==> src/rtl/fixed_mul_arb_pkg.sv <==
// Shared widths and elaboration-time helpers for the fixed-point multiplier arbiter.
package fixed_mul_arb_pkg;

  localparam int OPERAND_W = 64;
  localparam int RESULT_W  = 32;

  // Index width for a value range of 0..value-1, never narrower than one bit.
  function automatic int clog2(input int value);
    int r;
    r = 1;
    for (int i = 1; i < 31; i++) begin
      if ((1 << i) < value) r = i + 1;
    end
    return r;
  endfunction

  // The tag count must represent 0..depth inclusive.
  function automatic int tag_count_width(input int depth);
    return clog2(depth + 1);
  endfunction

endpackage

==> src/rtl/fixed_mul_arb_tag_fifo.sv <==
// Synchronous FIFO of requester indices.
// Records which requester owns each in-flight multiply, in issue order.
module fixed_mul_arb_tag_fifo
  import fixed_mul_arb_pkg::*;
#(
  parameter int DEPTH = 4,
  parameter int IDX_W = 2,
  parameter int CNT_W = tag_count_width(DEPTH)
) (
  input  logic             clk,
  input  logic             srst,
  input  logic             push,
  input  logic [IDX_W-1:0] push_idx,
  input  logic             pop,
  output logic [IDX_W-1:0] head,
  output logic [CNT_W-1:0] count
);

  localparam int PTR_W = clog2(DEPTH);

  logic [IDX_W-1:0] mem [DEPTH];
  logic [PTR_W-1:0] wr_ptr_q;
  logic [PTR_W-1:0] rd_ptr_q;
  logic [CNT_W-1:0] count_q;
  logic             do_push;
  logic             do_pop;

  // DEPTH is a power of two, so the pointers wrap naturally.
  assign do_push = push & (count_q != CNT_W'(DEPTH));
  assign do_pop  = pop & (count_q != '0);

  always_ff @(posedge clk) begin
    if (srst) begin
      wr_ptr_q <= '0;
      rd_ptr_q <= '0;
      count_q  <= '0;
    end else begin
      if (do_push) wr_ptr_q <= wr_ptr_q + PTR_W'(1);
      if (do_pop)  rd_ptr_q <= rd_ptr_q + PTR_W'(1);
      if (do_push && !do_pop)      count_q <= count_q + CNT_W'(1);
      else if (!do_push && do_pop) count_q <= count_q - CNT_W'(1);
    end
  end

  always_ff @(posedge clk) begin
    if (do_push) mem[wr_ptr_q] <= push_idx;
  end

  assign head  = mem[rd_ptr_q];
  assign count = count_q;

endmodule

==> src/rtl/fixed_mul_arbiter.sv <==
// Shares one pipelined 26.6 fixed-point multiplier between NUM_REQ requesters.
// Define FIXED_MUL_ARB_FIXED_PRIO_EN for lowest-index-wins priority instead of round-robin.
module fixed_mul_arbiter
  import fixed_mul_arb_pkg::*;
#(
  parameter int NUM_REQ   = 4,
  parameter int TAG_DEPTH = 4
) (
  input  logic                          clk,
  input  logic                          srst,
  input  logic [NUM_REQ-1:0]            reqReady,
  input  logic [OPERAND_W*NUM_REQ-1:0]  reqData,
  output logic [NUM_REQ-1:0]            reqStop,
  output logic [NUM_REQ-1:0]            rspReady,
  output logic [RESULT_W*NUM_REQ-1:0]   rspData,
  input  logic [NUM_REQ-1:0]            rspStop,
  output logic                          mulOperandsReady,
  output logic [OPERAND_W-1:0]          mulOperandsData,
  input  logic                          mulOperandsStop,
  input  logic                          mulResultReady,
  input  logic [RESULT_W-1:0]           mulResultData,
  output logic                          mulResultStop
);

  localparam int IDX_W = clog2(NUM_REQ);
  localparam int CNT_W = tag_count_width(TAG_DEPTH);

  logic                 issue_valid_q;
  logic [OPERAND_W-1:0] issue_data_q;
  logic                 can_load;
  logic                 found;
  logic                 grant;
  logic                 pop;
  logic [IDX_W-1:0]     winner;
  logic [IDX_W-1:0]     head;
  logic [CNT_W-1:0]     tag_count;
  logic [OPERAND_W-1:0] win_data;

  assign can_load = ~issue_valid_q | ~mulOperandsStop;

`ifdef FIXED_MUL_ARB_FIXED_PRIO_EN
  always_comb begin
    winner = '0;
    found  = 1'b0;
    for (int k = 0; k < NUM_REQ; k++) begin
      if (!found && reqReady[k]) begin
        winner = IDX_W'(k);
        found  = 1'b1;
      end
    end
  end
`else
  logic [IDX_W-1:0] rr_ptr_q;
  logic [IDX_W:0]   cand;

  // Search starts at the pointer and wraps modulo NUM_REQ (need not be a power of two).
  always_comb begin
    winner = '0;
    found  = 1'b0;
    cand   = '0;
    for (int k = 0; k < NUM_REQ; k++) begin
      cand = {1'b0, rr_ptr_q} + (IDX_W+1)'(k);
      if (cand >= (IDX_W+1)'(NUM_REQ)) cand = cand - (IDX_W+1)'(NUM_REQ);
      if (!found && reqReady[cand[IDX_W-1:0]]) begin
        winner = cand[IDX_W-1:0];
        found  = 1'b1;
      end
    end
  end

  always_ff @(posedge clk) begin
    if (srst)
      rr_ptr_q <= '0;
    else if (grant)
      rr_ptr_q <= (winner == IDX_W'(NUM_REQ - 1)) ? '0 : winner + IDX_W'(1);
  end
`endif

  assign grant = found & can_load & (tag_count < CNT_W'(TAG_DEPTH)) & ~srst;

  always_comb begin
    reqStop  = '1;
    win_data = '0;
    if (grant) reqStop[winner] = 1'b0;
    for (int k = 0; k < NUM_REQ; k++) begin
      if (winner == IDX_W'(k)) win_data = reqData[OPERAND_W*k +: OPERAND_W];
    end
  end

  always_ff @(posedge clk) begin
    if (srst)
      issue_valid_q <= 1'b0;
    else if (can_load)
      issue_valid_q <= grant;
  end

  always_ff @(posedge clk) begin
    if (grant) issue_data_q <= win_data;
  end

  assign mulOperandsReady = issue_valid_q;
  assign mulOperandsData  = issue_data_q;

  // A result with no recorded owner, or arriving during reset, is held and never routed.
  assign mulResultStop = srst | (tag_count == '0) | rspStop[head];
  assign pop           = mulResultReady & ~mulResultStop;

  always_comb begin
    rspReady = '0;
    if (mulResultReady && (tag_count != '0) && !srst) rspReady[head] = 1'b1;
  end

  assign rspData = {NUM_REQ{mulResultData}};

  fixed_mul_arb_tag_fifo #(
    .DEPTH (TAG_DEPTH),
    .IDX_W (IDX_W),
    .CNT_W (CNT_W)
  ) u_tag_fifo (
    .clk      (clk),
    .srst     (srst),
    .push     (grant),
    .push_idx (winner),
    .pop      (pop),
    .head     (head),
    .count    (tag_count)
  );

endmodule

==> config.mk <==
export PLATFORM = asap7
export DESIGN_NAME = fixed_mul_arbiter
export DESIGN_NICKNAME = d
export VERILOG_FILES = /design/src/rtl/fixed_mul_arb_pkg.sv /design/src/rtl/fixed_mul_arb_tag_fifo.sv /design/src/rtl/fixed_mul_arbiter.sv
export SDC_FILE = /design/constraint.sdc
export NUM_CORES = 1
export LEC_CHECK = 0
export BUFFER_PORTS_ARGS = -buffer_cell BUFx2_ASAP7_75t_R
export CAP_MARGIN = 20
export CORE_UTILIZATION = 40
export CORNER = BC
export CTS_CLUSTER_SIZE = 14
export DETAILED_ROUTE_END_ITERATION = 10
export PLACE_DENSITY = 0.77
export SYNTH_ARGS = -nofsm -noshare
export SYNTH_HDL_FRONTEND = slang
export SYNTH_HIERARCHICAL = 1
export SYNTH_MINIMUM_KEEP_SIZE = 0
export SYNTH_SLANG_ARGS = --single-unit
==> constraint.sdc <==
# times in ps, capacitances in fF
create_clock -name clk -period 300 [get_ports clk]
set_clock_uncertainty 5 [all_clocks]
set_input_delay 45 -clock clk [delete_from_list [all_inputs] [get_ports clk]]
set_output_delay 45 -clock clk [all_outputs]
set_load 5 [all_outputs]
Word level (Yosys, flattened, before mapping) --
Memories as Yosys holds them, arrays and structs flattened. A register that Yosys moved wholly into a read port is not among the register bits. Cells that the tools add are included.
Storage, ports and cells: register bits 74, RAM bits 8, bits of input ports 300, output and inout port bits 202, logic and storage cells 108, memories 1
Cells by class: add/subtract/negate cells 12, $lt $le $gt $ge 13, equality and inequality tests 4, mux-type cells 39, bitwise gates (word level) 14, reductions and logical operators 19
Memories:
- u_tag_fifo.mem | depth 4, width 2, read ports 1, clocked after Yosys merged registers in 1, wr ports 1, line fixed_mul_arb_tag_fifo.sv:21 | logic [IDX_W-1:0] mem [DEPTH];
Operator list (count):
- two-way mux 64 bit | 4
- two-way mux 2 bit | 11
- less-than comparator 2 x 3 -> 1 bit, second input constant | 6
- two-way mux 1 bit | 13
- binary-select mux 1 bit (select 2 bit) | 5
- >= comparator 3 bit, second input constant | 3
- logical AND 1 bit | 9
- two-way mux 4 bit | 2
- subtractor 2 x 1 -> 2 bit, second input constant | 4
- adder 2 x 1 -> 2 bit, second input constant | 3
- adder 2 x 2 -> 3 bit, second input constant | 2
- bitwise AND 1 bit | 6
- logical NOT 1 bit | 6
- two-way mux 3 bit | 2
- demux 1 bit (select 2 bit) | 2
- equality test 2 bit, second input constant | 2
- >= comparator 2 x 1 -> 1 bit, second input constant | 2
- inverter 1 bit | 4
- inverter 4 bit | 1
- adder 2 x 1 -> 3 bit, second input constant | 1
- adder 3 x 1 -> 3 bit, second input constant | 1
- >= comparator 2 x 3 -> 1 bit, second input constant | 1
- logical NOT 3 bit | 1
- less-than comparator 3 bit, second input constant | 1
- other kinds (7) | 9

Longest topological paths before layout --
Gate-level depths: netlist (run 1).
word-level depth 22, depth in mapped cells 15, gate-level depth less buffers 14

By module --
Netlist (run 1), hierarchy kept.
By module, submodules not included:
- fixed_mul_arbiter | times used 1, cells each 725, area each 91.752 µm², seq. area each 19.537 µm²
- fixed_mul_arb_tag_fifo | times used 1, cells each 107, area each 13.195 µm², seq. area each 4.957 µm²

Worst setup path after synthesis (run 1) --
OpenSTA, ideal clock, no wires.
kind register -> register, from reg with a tool-made name, to reg u_tag_fifo.count_q[2], in the netlist u_tag_fifo/count[2], library setup time 15.4 ps, arrival time 302.8 ps, required time 279.6 ps, path slack -23.2 ps, cell stages (with the launch flop) 16, buffers on the path 1, clock period less this slack 323.2 ps, cell sequence DFFHQNx1 > BUFx2 > NAND2x1 > OA211x2 > AO21x1 > NAND2x1 > OA211x2 > OA211x2 > INVx1 > AO21x1 > AND2x2 > FAx1 > INVx1 > OR3x1 > AND4x1 > AOI21x1
RTL lines:
- end signal: assignment | line fixed_mul_arb_tag_fifo.sv:40 | if (do_push && !do_pop) count_q <= count_q + CNT_W'(1);
- end signal: assignment | line fixed_mul_arb_tag_fifo.sv:41 | else if (!do_push && do_pop) count_q <= count_q - CNT_W'(1);
- end: declaration | line fixed_mul_arb_tag_fifo.sv:24 | logic [CNT_W-1:0] count_q;

==> results.ini, run 1 <==
[placement]
dpl.hpwl_mm = 2.31
placed_area_sq_um = 120
gp_congestion = 0.576
dp_cells = 1113
dpl_worst_slack_ps = -4.83
port-buffer-count = 341

[yosys]
synth_top_area_cell = DFFHQNx1
synth_cell_type_count = 32
syn_area_sq_um = 105
syn-num-nets = 1133
synthTopCellsByArea = DFFHQNx1, OA31x2, BUFx2
synth.top_cell.area_share = 0.233
postSynth.asyncResetShare = 0
synth.avg_cell_area_sq_um = 0.126
yosysSeqAreaShare = 0.233
synthFlopType = DFFHQNx1
ys_seq_elements = 84
synth_cells = 832
yosysWarnings = 33

[floorplanning]
dieHeight_um = 18.2
start_util = 0.408
dieWidth_um = 18.2
die_area_sq_um = 331
pin_count = 502
rows = 59
fp.coreArea_sq_um = 257

[sta]
setup_viol = 2
tightest_slew_ps = 254
post-route-worst-setup-slack_ps = -4.58
min_period_ps = 305
slew_headroom = 0.205
fin_crit_sh = 1.02
rsz0062_at_grt = yes
fmax_mhz = 3280
hold_violations = 0
drv_slew = 0

[route]
m4_length_um = 480
drt_wl_total_mm = 3.15
dr.pass1.iters = 4
dr_total_vias = 9098
antenna_left = 0
wl_m2_mm = 1.08
drc_errors = 0
routedWlPerCell_um = 2.78
drt_iter0_drc = 217
m3_length_mm = 1.34
vias_per_cell = 8.03

[cells_and_area]
design_area_sq_um = 123
diodes = 0
nets = 1311
utilization = 0.478
synthToLayoutAreaGrowth_pct = 17.2
drive_gt1_frac = 0.700
stdcell_count = 1133

[status]
violations = negative setup slack
status = finished, violations left

[min_path]
hold_path.startpoint = srst
hold_class = in2reg

[global_route]
grt_first_pass_wirelength_mm = 4.48
grt_remaining_overflow = 0
grt_max_degree = 77
grt_pass1_vias = 8281
grt_use_total = 0.108

[setup_path]
cpMaxStageDelayCell = DFFHQNx1
required_ps = 338
path_cells = BUFx6f, NAND2x1, OA211x2, AO21x2, NAND2x1, OA211x2, OA211x2, INVx2, AO21x1, AND2x2, FAx1, INVx1, OR3x1, AND4x1, AOI21x1
crit_arrival_ps = 342
critical-path-top-delay-family = compound AO/OA/AOI/OAI gates
crit_path_max_incr_delay_ps = 41
cp_common_cell = OA211x2
worstSetupEndpointType = register
startpoint_type = register
cp.buffers_inverters = 3
path_class = reg2reg
cp_max_fo = 8

[cts]
cts_inserted_buffers = 9
clockRootBuffer = BUFx4
clk_latency_ps = 50
cts_tree = built
clkSinkCount = 84
clk_pin_slew_ps = 22
clockBufferDepth = 2
htree_num_levels = 3

[power]
p_per_area_nw_per_um2 = 25200
worst_ir_drop_vdd_v = 0.0112
power_leakage_nw = 69.1
total_power_mw = 3.10

[flow_run]
cap_violations = 0

-- layout by cell type (no fill, tap or decap), types with 9 or more instances in the layout --
cell      Yosys  routed
BUFx3        15      23
OR3x1        13      13
DFFHQNx1     84      83
AO221x1      64      64
AND3x1       10       9
OA21x2       74      74
INVx1        92      91
NAND2x1      10      10
BUFx2       177     343
BUFx6f        5       9
OA211x2      81      81
OA31x2       64      64
AO21x1       17      16
OA22x2       64      64
BUFx4         0       9
AND2x2       11      11
-- flip-flops by register name, summed over array words and instances (netlist names), named ones only --
name,count
u_tag_fifo/rd_ptr_q,2
mulOperandsReady,1
u_tag_fifo/mem,8
mulOperandsData,64
u_tag_fifo/count,3
u_tag_fifo/wr_ptr_q,2
rr_ptr_q,2
-- area by class of cell --
cell class,count,area (sq um)
fill,1260,134
multi-input combinational,441,58.9
timing repair buffer,376,29.1
sequential,84,24.5
inverter,98,4.43
tap,118,3.44
clock buffer,14,2.22
clock inverter,2,0.394
-- cell families (layout without fill, tap and decap cells) --
| family | Yosys count | in the layout | synth area share |
|---|---|---|---|
| xor gates and xnor gates | 3 | 3 | 0.00458 |
| buffers and inverters | 307 | 490 | 0.206 |
| adders and majority gates | 1 | 1 | 0.00194 |
| DFF | 84 | 84 | 0.233 |
| and+or+nand+nor | 66 | 66 | 0.0583 |
| AOI/OAI and AO/OA | 371 | 371 | 0.496 |
-- power by group --
part | internal, mW | total, mW | switching, mW
Combinational | 0.870 | 1.86 | 0.987
Clock | 0.200 | 0.365 | 0.166
Sequential | 0.800 | 0.876 | 0.0753
-- path summary, 6_finish.rpt --
check	to	slack [ps]	cells past startpoint
worst max-delay path	u_tag_fifo/count[2]	-5	15
worst min-delay path	u_tag_fifo/wr_ptr_q[1]	16	3
worst max register to register	u_tag_fifo/count[2]	-5	15
worst min register to register	u_tag_fifo/mem[2][0]	41	2
-- Yosys cell counts, types with 5 or more instances --
master	n
OR3x1	13
BUFx12f	6
AO221x1	64
OA22x2	64
BUFx2	177
AND4x1	6
BUFx6f	5
OA211x2	81
AO21x1	17
OA21x2	74
AND3x1	10
OA31x2	64
BUFx3	15
INVx1	92
DFFHQNx1	84
INVx2	5
NAND2x1	10
BUFx4f	6
AND2x2	11
-- stage by stage --
step	hold WS (ps)	setup TNS, ps
3_3_place_gp	39.9	-0.152
5_1_grt	12.5	-13.1
3_5_place_dp	40.3	-4.83
6_report	15.6	-6.63
2_1_floorplan	34.7	-7.78
4_1_cts	13.3	-1.61
-- repair_timing --
item,in CTS,in global routing
pin swaps,2,3
endpoints found under the setup margin,3,3
resized for setup,1,0
setup buffers,2,1
hold buffers,1,0
hold endpoints to repair,2,0
-- worst register-to-register path, stage by stage (launching register included) --
cell,delay [ps]
DFFHQNx1,41
BUFx6f,17
NAND2x1,7
OA211x2,25
AO21x2,24
NAND2x1,9
OA211x2,21
OA211x2,22
INVx2,6
AO21x1,18
AND2x2,16
FAx1,28
INVx1,14
OR3x1,22
AND4x1,15
AOI21x1,9
-- routing by layer --
layer	up-vias	track usage	share of wire
M4	299	0.0456	0.15
M6	0	0.00592	0.0051
M2	4639	0.240	0.34
M3	783	0.200	0.42
M5	73	0.0438	0.075
M1	3304	-	-
M7	-	0	0
Power figures use the tool's default switching activity.
==> run 2, diff against run 1 <==
--- a/config.mk
+++ b/config.mk
@@ -11,9 +11,7 @@
 export CORNER = BC
 export CTS_CLUSTER_SIZE = 14
 export DETAILED_ROUTE_END_ITERATION = 10
-export PLACE_DENSITY = 0.77
+export PLACE_DENSITY = 0.79
 export SYNTH_ARGS = -nofsm -noshare
 export SYNTH_HDL_FRONTEND = slang
-export SYNTH_HIERARCHICAL = 1
-export SYNTH_MINIMUM_KEEP_SIZE = 0
 export SYNTH_SLANG_ARGS = --single-unit
==> run 2 against run 1 <==
The run still ends with negative setup slack unresolved. Synthesized area fell by 8.0%. Critical path depth fell by 8. Global-route usage fell by 0.11 points. Synthesized cell count grew 4.7%. Core utilization is 0.54 points higher. Critical path type is now reg2out. Critical endpoint is now mulResultStop. Largest cell class unchanged.
==> results.ini, run 2 <==
[cts]
holdBufCountCts = 0
clk_pin_slew_ps = 20
clockBufferDepth = 2
clkSinkCount = 84
clockRootBuffer = BUFx4
cts_inserted_buffers = 9
cts_tree = built
clk_latency_ps = 49
htree_num_levels = 3

[global_route]
grt_use_total = 0.107
grt_remaining_overflow = 0
grt_pass1_vias = 8582
grt_first_pass_wirelength_mm = 4.23
grt_max_degree = 77

[sta]
slew_headroom = 0.358
setup_viol = 1
drv_slew = 0
fin_crit_sh = 1.00
rsz0062_at_grt = yes
min_period_ps = 300
tightest_slew_ps = 205
hold_violations = 0
post-route-worst-setup-slack_ps = -0.145
fmax_mhz = 3330

[yosys]
synth_cell_type_count = 38
synthFlopType = DFFHQNx1
syn-num-nets = 1172
synthTopCellsByArea = DFFHQNx1, OA211x2, BUFx2
synth.top_cell.area_share = 0.254
ys_top_cells_by_count = BUFx2, AO21x1, OA211x2
synth.most_common_cell = BUFx2
yosysSeqAreaShare = 0.254
yosysWarnings = 1
postSynth.asyncResetShare = 0
synth_cells = 871
ys_seq_elements = 84
synth.avg_cell_area_sq_um = 0.111
syn_area_sq_um = 96.5
synth_top_area_cell = DFFHQNx1

[route]
drc_errors = 0
antenna_left = 0
dr.pass1.iters = 4
vias_per_cell = 7.72
dr_total_vias = 9027
drt_wl_total_mm = 2.85
routedWlPerCell_um = 2.43
drt_iter0_drc = 298

[cells_and_area]
seq_area_sq_um = 24.5
layout_common_cells = BUFx2, AO21x1, OA211x2
nets = 1352
layout_commonest_cell = BUFx2
multi_input_area_sq_um = 53.4
synthToLayoutAreaGrowth_pct = 19.5
largest_register_ffs = 64
drive_gt1_frac = 0.587
design_area_sq_um = 115
diodes = 0
fillers = 1206

[floorplanning]
start_util = 0.405
dieWidth_um = 17.5
dieHeight_um = 17.5
fp.coreArea_sq_um = 239
die_area_sq_um = 307
rows = 57
pin_count = 502

[placement]
gp_congestion = 0.591
dpl.hpwl_mm = 2.15
port-buffer-count = 341
placed_area_sq_um = 112

[power]
total_power_mw = 2.80
power_leakage_nw = 69.2
p_per_area_nw_per_um2 = 24300
worst_ir_drop_vdd_v = 0.00803

[min_path]
hold_class = in2reg

[status]
violations = negative setup slack
status = finished, violations left

[setup_path]
required_ps = 250
worstSetupEndpointType = primary output
cp_max_fo = 6
startpoint_type = register
path_class = reg2out
crit_arrival_ps = 250

[flow_run]
cap_violations = 0

[run 2: final cells by class]
type                       instances  share of cell area
clock buffer                      12              0.0134
clock inverter                     4             0.00303
inverter                          82              0.0314
multi-input combinational        497               0.463
sequential                        84               0.213
tap                              114              0.0288
timing repair buffer             377               0.248
[run 2: timing repair]
| action | 4_1_cts | 5_1_grt |
|---|---|---|
| pin swaps | 2 | 6 |
| setup endpoints to repair | 3 | 1 |
| setup buffers | 1 | 8 |
| resized for setup | 2 | 5 |
[run 2: worst paths after layout]
path / start / endpoint / slack [ps] / depth (start not counted)
hold reg to reg: u_tag_fifo.mem[3][0] / u_tag_fifo.mem[3][0] / 40 / 2
hold / removal: srst / rr_ptr_q[0] / 5 / 2
setup / recovery: register / mulResultStop / -0.1 / 7
setup reg to reg: register / u_tag_fifo.count[1] / 12 / 11
[run 2: critical path, stage by stage, from the launching register on]
cell and delay [ps]:
DFFHQNx2 55, BUFx6f 19, BUFx6f 12, OA211x2 22, AOI211x1 16, NOR3x1 23
OR5x1 35, BUFx3 18
[run 2: power by group]
group,internal [mW],leakage (nW),total [mW],switching [mW]
logic,0.792,54.4,1.66,0.873
clock network,0.137,1.53,0.300,0.163
registers,0.765,13.3,0.840,0.0746
[run 2: cell families (layout without fill, tap and decap cells)]
| logic type | count (synthesis) | count (layout) | synth area share |
|---|---|---|---|
| AOI/OAI and AO/OA | 365 | 365 | 0.425 |
| DFF | 84 | 84 | 0.254 |
| buffers and inverters | 290 | 475 | 0.196 |
| adders and majority gates | 1 | 1 | 0.00211 |
| xor gates and xnor gates | 2 | 2 | 0.00332 |
| and+or+nand+nor | 129 | 129 | 0.120 |
[run 2: routing by layer]
metal	wire (um)	GRT usage
M2	912	0.217
M3	1220	0.198
M4	421	0.0486
M5	250	0.0564
M6	45	0.0160
M7	0	0
[run 2: stage by stage]
stage / hold WS, ps / std cells / worst slack (ps) / setup TNS, ps / utilization
finish: 5.25 / 1170 / -0.145 / -0.145 / 0.484
global route: 2.67 / 1170 / -8.67 / -8.67 / 0.484
CTS: 1.51 / 1162 / -3.47 / -3.47 / 0.480
detailed placement: 41.0 / 1145 / 11.5 / 0 / 0.471
global placement: 40.6 / 1145 / 18.2 / 0 / 0.471
floorplan: 38.6 / 871 / 7.62 / 0 / -
==> run 3, diff against run 2 <==
--- a/config.mk
+++ b/config.mk
@@ -5,13 +5,15 @@
 export SDC_FILE = /design/constraint.sdc
 export NUM_CORES = 1
 export LEC_CHECK = 0
+export ABC_AREA = 1
 export BUFFER_PORTS_ARGS = -buffer_cell BUFx2_ASAP7_75t_R
 export CAP_MARGIN = 20
+export CORE_ASPECT_RATIO = 0.75
 export CORE_UTILIZATION = 40
 export CORNER = BC
 export CTS_CLUSTER_SIZE = 14
 export DETAILED_ROUTE_END_ITERATION = 10
-export PLACE_DENSITY = 0.79
+export PLACE_DENSITY = 0.74
 export SYNTH_ARGS = -nofsm -noshare
 export SYNTH_HDL_FRONTEND = slang
 export SYNTH_SLANG_ARGS = --single-unit
==> run 3 against run 2 <==
Register-to-register slack got worse by 45 ps. Non-clock buffer count increased by 44. Critical endpoint is now mulOperandsData[41]. The flow still finishes with violations (negative setup slack). Fmax fell by 9.9%.
==> results.ini, run 3 <==
[status]
status = finished, violations left
violations = negative setup slack

[sta]
post-route-worst-setup-slack_ps = -33.2
fmax_mhz = 3000
slew_headroom = 0.407
tightest_slew_ps = 190
fin_crit_sh = 1.11
hold_violations = 0
setup_viol = 22
rsz0062_at_grt = yes
drv_slew = 0
min_period_ps = 333

[setup_path]
cp_max_fo = 34
rr_worst_depth = 13
cp_common_cell = BUFx6f
crit_path_max_incr_delay_ps = 44
crit_arrival_ps = 377
required_ps = 344
startpoint_type = register
worstSetupEndpointType = register
path_class = reg2reg
path_cells = BUFx6f, XNOR2x2, BUFx6f, BUFx3, NOR2x1, AO31x2, NAND2x2, NAND2x2, BUFx6f, BUFx24, NOR3x2, NOR3x1, AOI21x1
cpMaxStageDelayCell = DFFHQNx1

[cells_and_area]
synthToLayoutAreaGrowth_pct = 26.3
nets = 1768
drive_gt1_frac = 0.426
layout_common_cells = INVx1, BUFx2, NOR2x1
largest_register_ffs = 64
fillers = 1498
layout_commonest_cell = INVx1
utilization = 0.514
diodes = 0

[min_path]
hold_path_depth = 2
hold_class = in2reg

[yosys]
synthTopCellsByArea = DFFHQNx1, NOR3x1, INVx1
synth_cells = 1216
synthFlopType = DFFHQNx1
synth_comb_area_leader = simple AND/OR/NAND/NOR gates
syn_area_sq_um = 125
syn-num-nets = 1517
ys_top_cells_by_count = INVx1, NOR2x1, BUFx2
yosysSeqAreaShare = 0.196
synth_top_area_cell = DFFHQNx1
synth.avg_cell_area_sq_um = 0.103
synth.top_cell.area_share = 0.196
synthAdderAreaFrac = 0.00163
synth_cell_type_count = 28
synthSimpleGateAreaFrac = 0.399
synth-xor-area-share = 0.00128
ys_seq_elements = 84
postSynth.asyncResetShare = 0
synth.most_common_cell = INVx1
yosysWarnings = 1
synth_compound_area_frac = 0.161

[route]
m4_length_um = 493
antenna_left = 0
drc_errors = 0
dr.pass1.iters = 3
vias_per_cell = 6.33
routedWlPerCell_um = 2.13
wl_m2_mm = 1.22
dr_total_vias = 10016
drt_wl_total_mm = 3.38
m3_length_mm = 1.41
drt_iter0_drc = 103

[placement]
dpl.hpwl_mm = 2.53
gp_congestion = 0.572
port-buffer-count = 341
dpl_worst_slack_ps = -7.37

[global_route]
grt_remaining_overflow = 0
grt_use_total = 0.0974
grt_max_degree = 76
grt_first_pass_wirelength_mm = 4.79
grt_pass1_vias = 9646

[cts]
clk_latency_ps = 50
clockRootBuffer = BUFx4
htree_num_levels = 3
holdBufCountCts = 0
clockBufferDepth = 2
cts_tree = built
cts_inserted_buffers = 9
clk_pin_slew_ps = 19
clkSinkCount = 84

[floorplanning]
rows = 56
start_util = 0.407
die_area_sq_um = 389
fp.coreArea_sq_um = 308
dieHeight_um = 17.3
dieWidth_um = 22.4
pin_count = 502

[flow_run]
cap_violations = 0

## run 3: changes by cell type after synthesis, moves of 65 or more
cell and change:
INVx1 +269, NOR2x1 +153, NOR3x1 +140, OA211x2 -132, AO21x1 -125, AOI21x1 +75
AO221x1 -66, AND2x2 -65
## run 3: kinds of logic after synthesis
kind of cell / Yosys count
compound gates: 184
simple gates: 412
xor+xnor: 1
flops: 84
fa+ha+maj: 1
buf+inv: 534
## run 3: stage by stage
| stage | cell area (sq um) | hold WS, ps | std cells | setup TNS, ps |
|---|---|---|---|---|
| 2_1_floorplan | 125 | 40.5 | 1216 | 0 |
| 3_3_place_gp | 144 | 39.4 | 1522 | -0.0181 |
| 3_5_place_dp | 144 | 39.4 | 1522 | -82.2 |
| 4_1_cts | 148 | 2.69 | 1558 | -71.6 |
| 5_1_grt | 158 | 3.46 | 1583 | -565 |
| 6_report | 158 | 7.18 | 1583 | -425 |
## run 3: worst max-delay path, delay by kind of cell, from the launching register on
family	cells	cell delay, ps
AO/OA/AOI/OAI	2	31
XOR/XNOR	1	31
buffers and inverters	5	82
flip-flops	1	44
AND/OR/NAND/NOR	5	77
## run 3: what timing repair did
action                     in CTS  in global routing
pin swaps                      18                 61
setup endpoints to repair      33                 65
gates resized for setup        18                 99
setup buffers                  20                 14
cloned                          1                 13
## run 3: worst paths after layout
check | from | slack, ps | to
worst max-delay path | rr_ptr_q[0] | -33 | mulOperandsData[41]
worst min-delay path | srst | 7 | u_tag_fifo.count[1]
worst max register to register | rr_ptr_q[0] | -33 | mulOperandsData[41]
worst min register to register | mulOperandsData[38] | 40 | mulOperandsData[38]
## run 3: final cells by class
cell class                      instances  area [sq um]  area share
Clock inverter                          1        0.0729    0.000461
Clock buffer                           14          1.41     0.00894
Sequential cell                        84          24.5       0.155
Multi-Input combinational cell        599          75.0       0.474
Inverter                              352          15.6      0.0985
Tap cell                              112          3.27      0.0206
Timing Repair Buffer                  421          38.4       0.243
## run 3: metal layers
layer	track usage	up-vias
M7	0	-
M6	0.0152	4
M5	0.0315	124
M4	0.0484	225
M3	0.175	730
M2	0.216	4992
M1	-	3941
Power of run 3 is left out: the tool's default activity adds up to more than one toggle a clock period on the data nets, which glitch-free logic cannot reach.
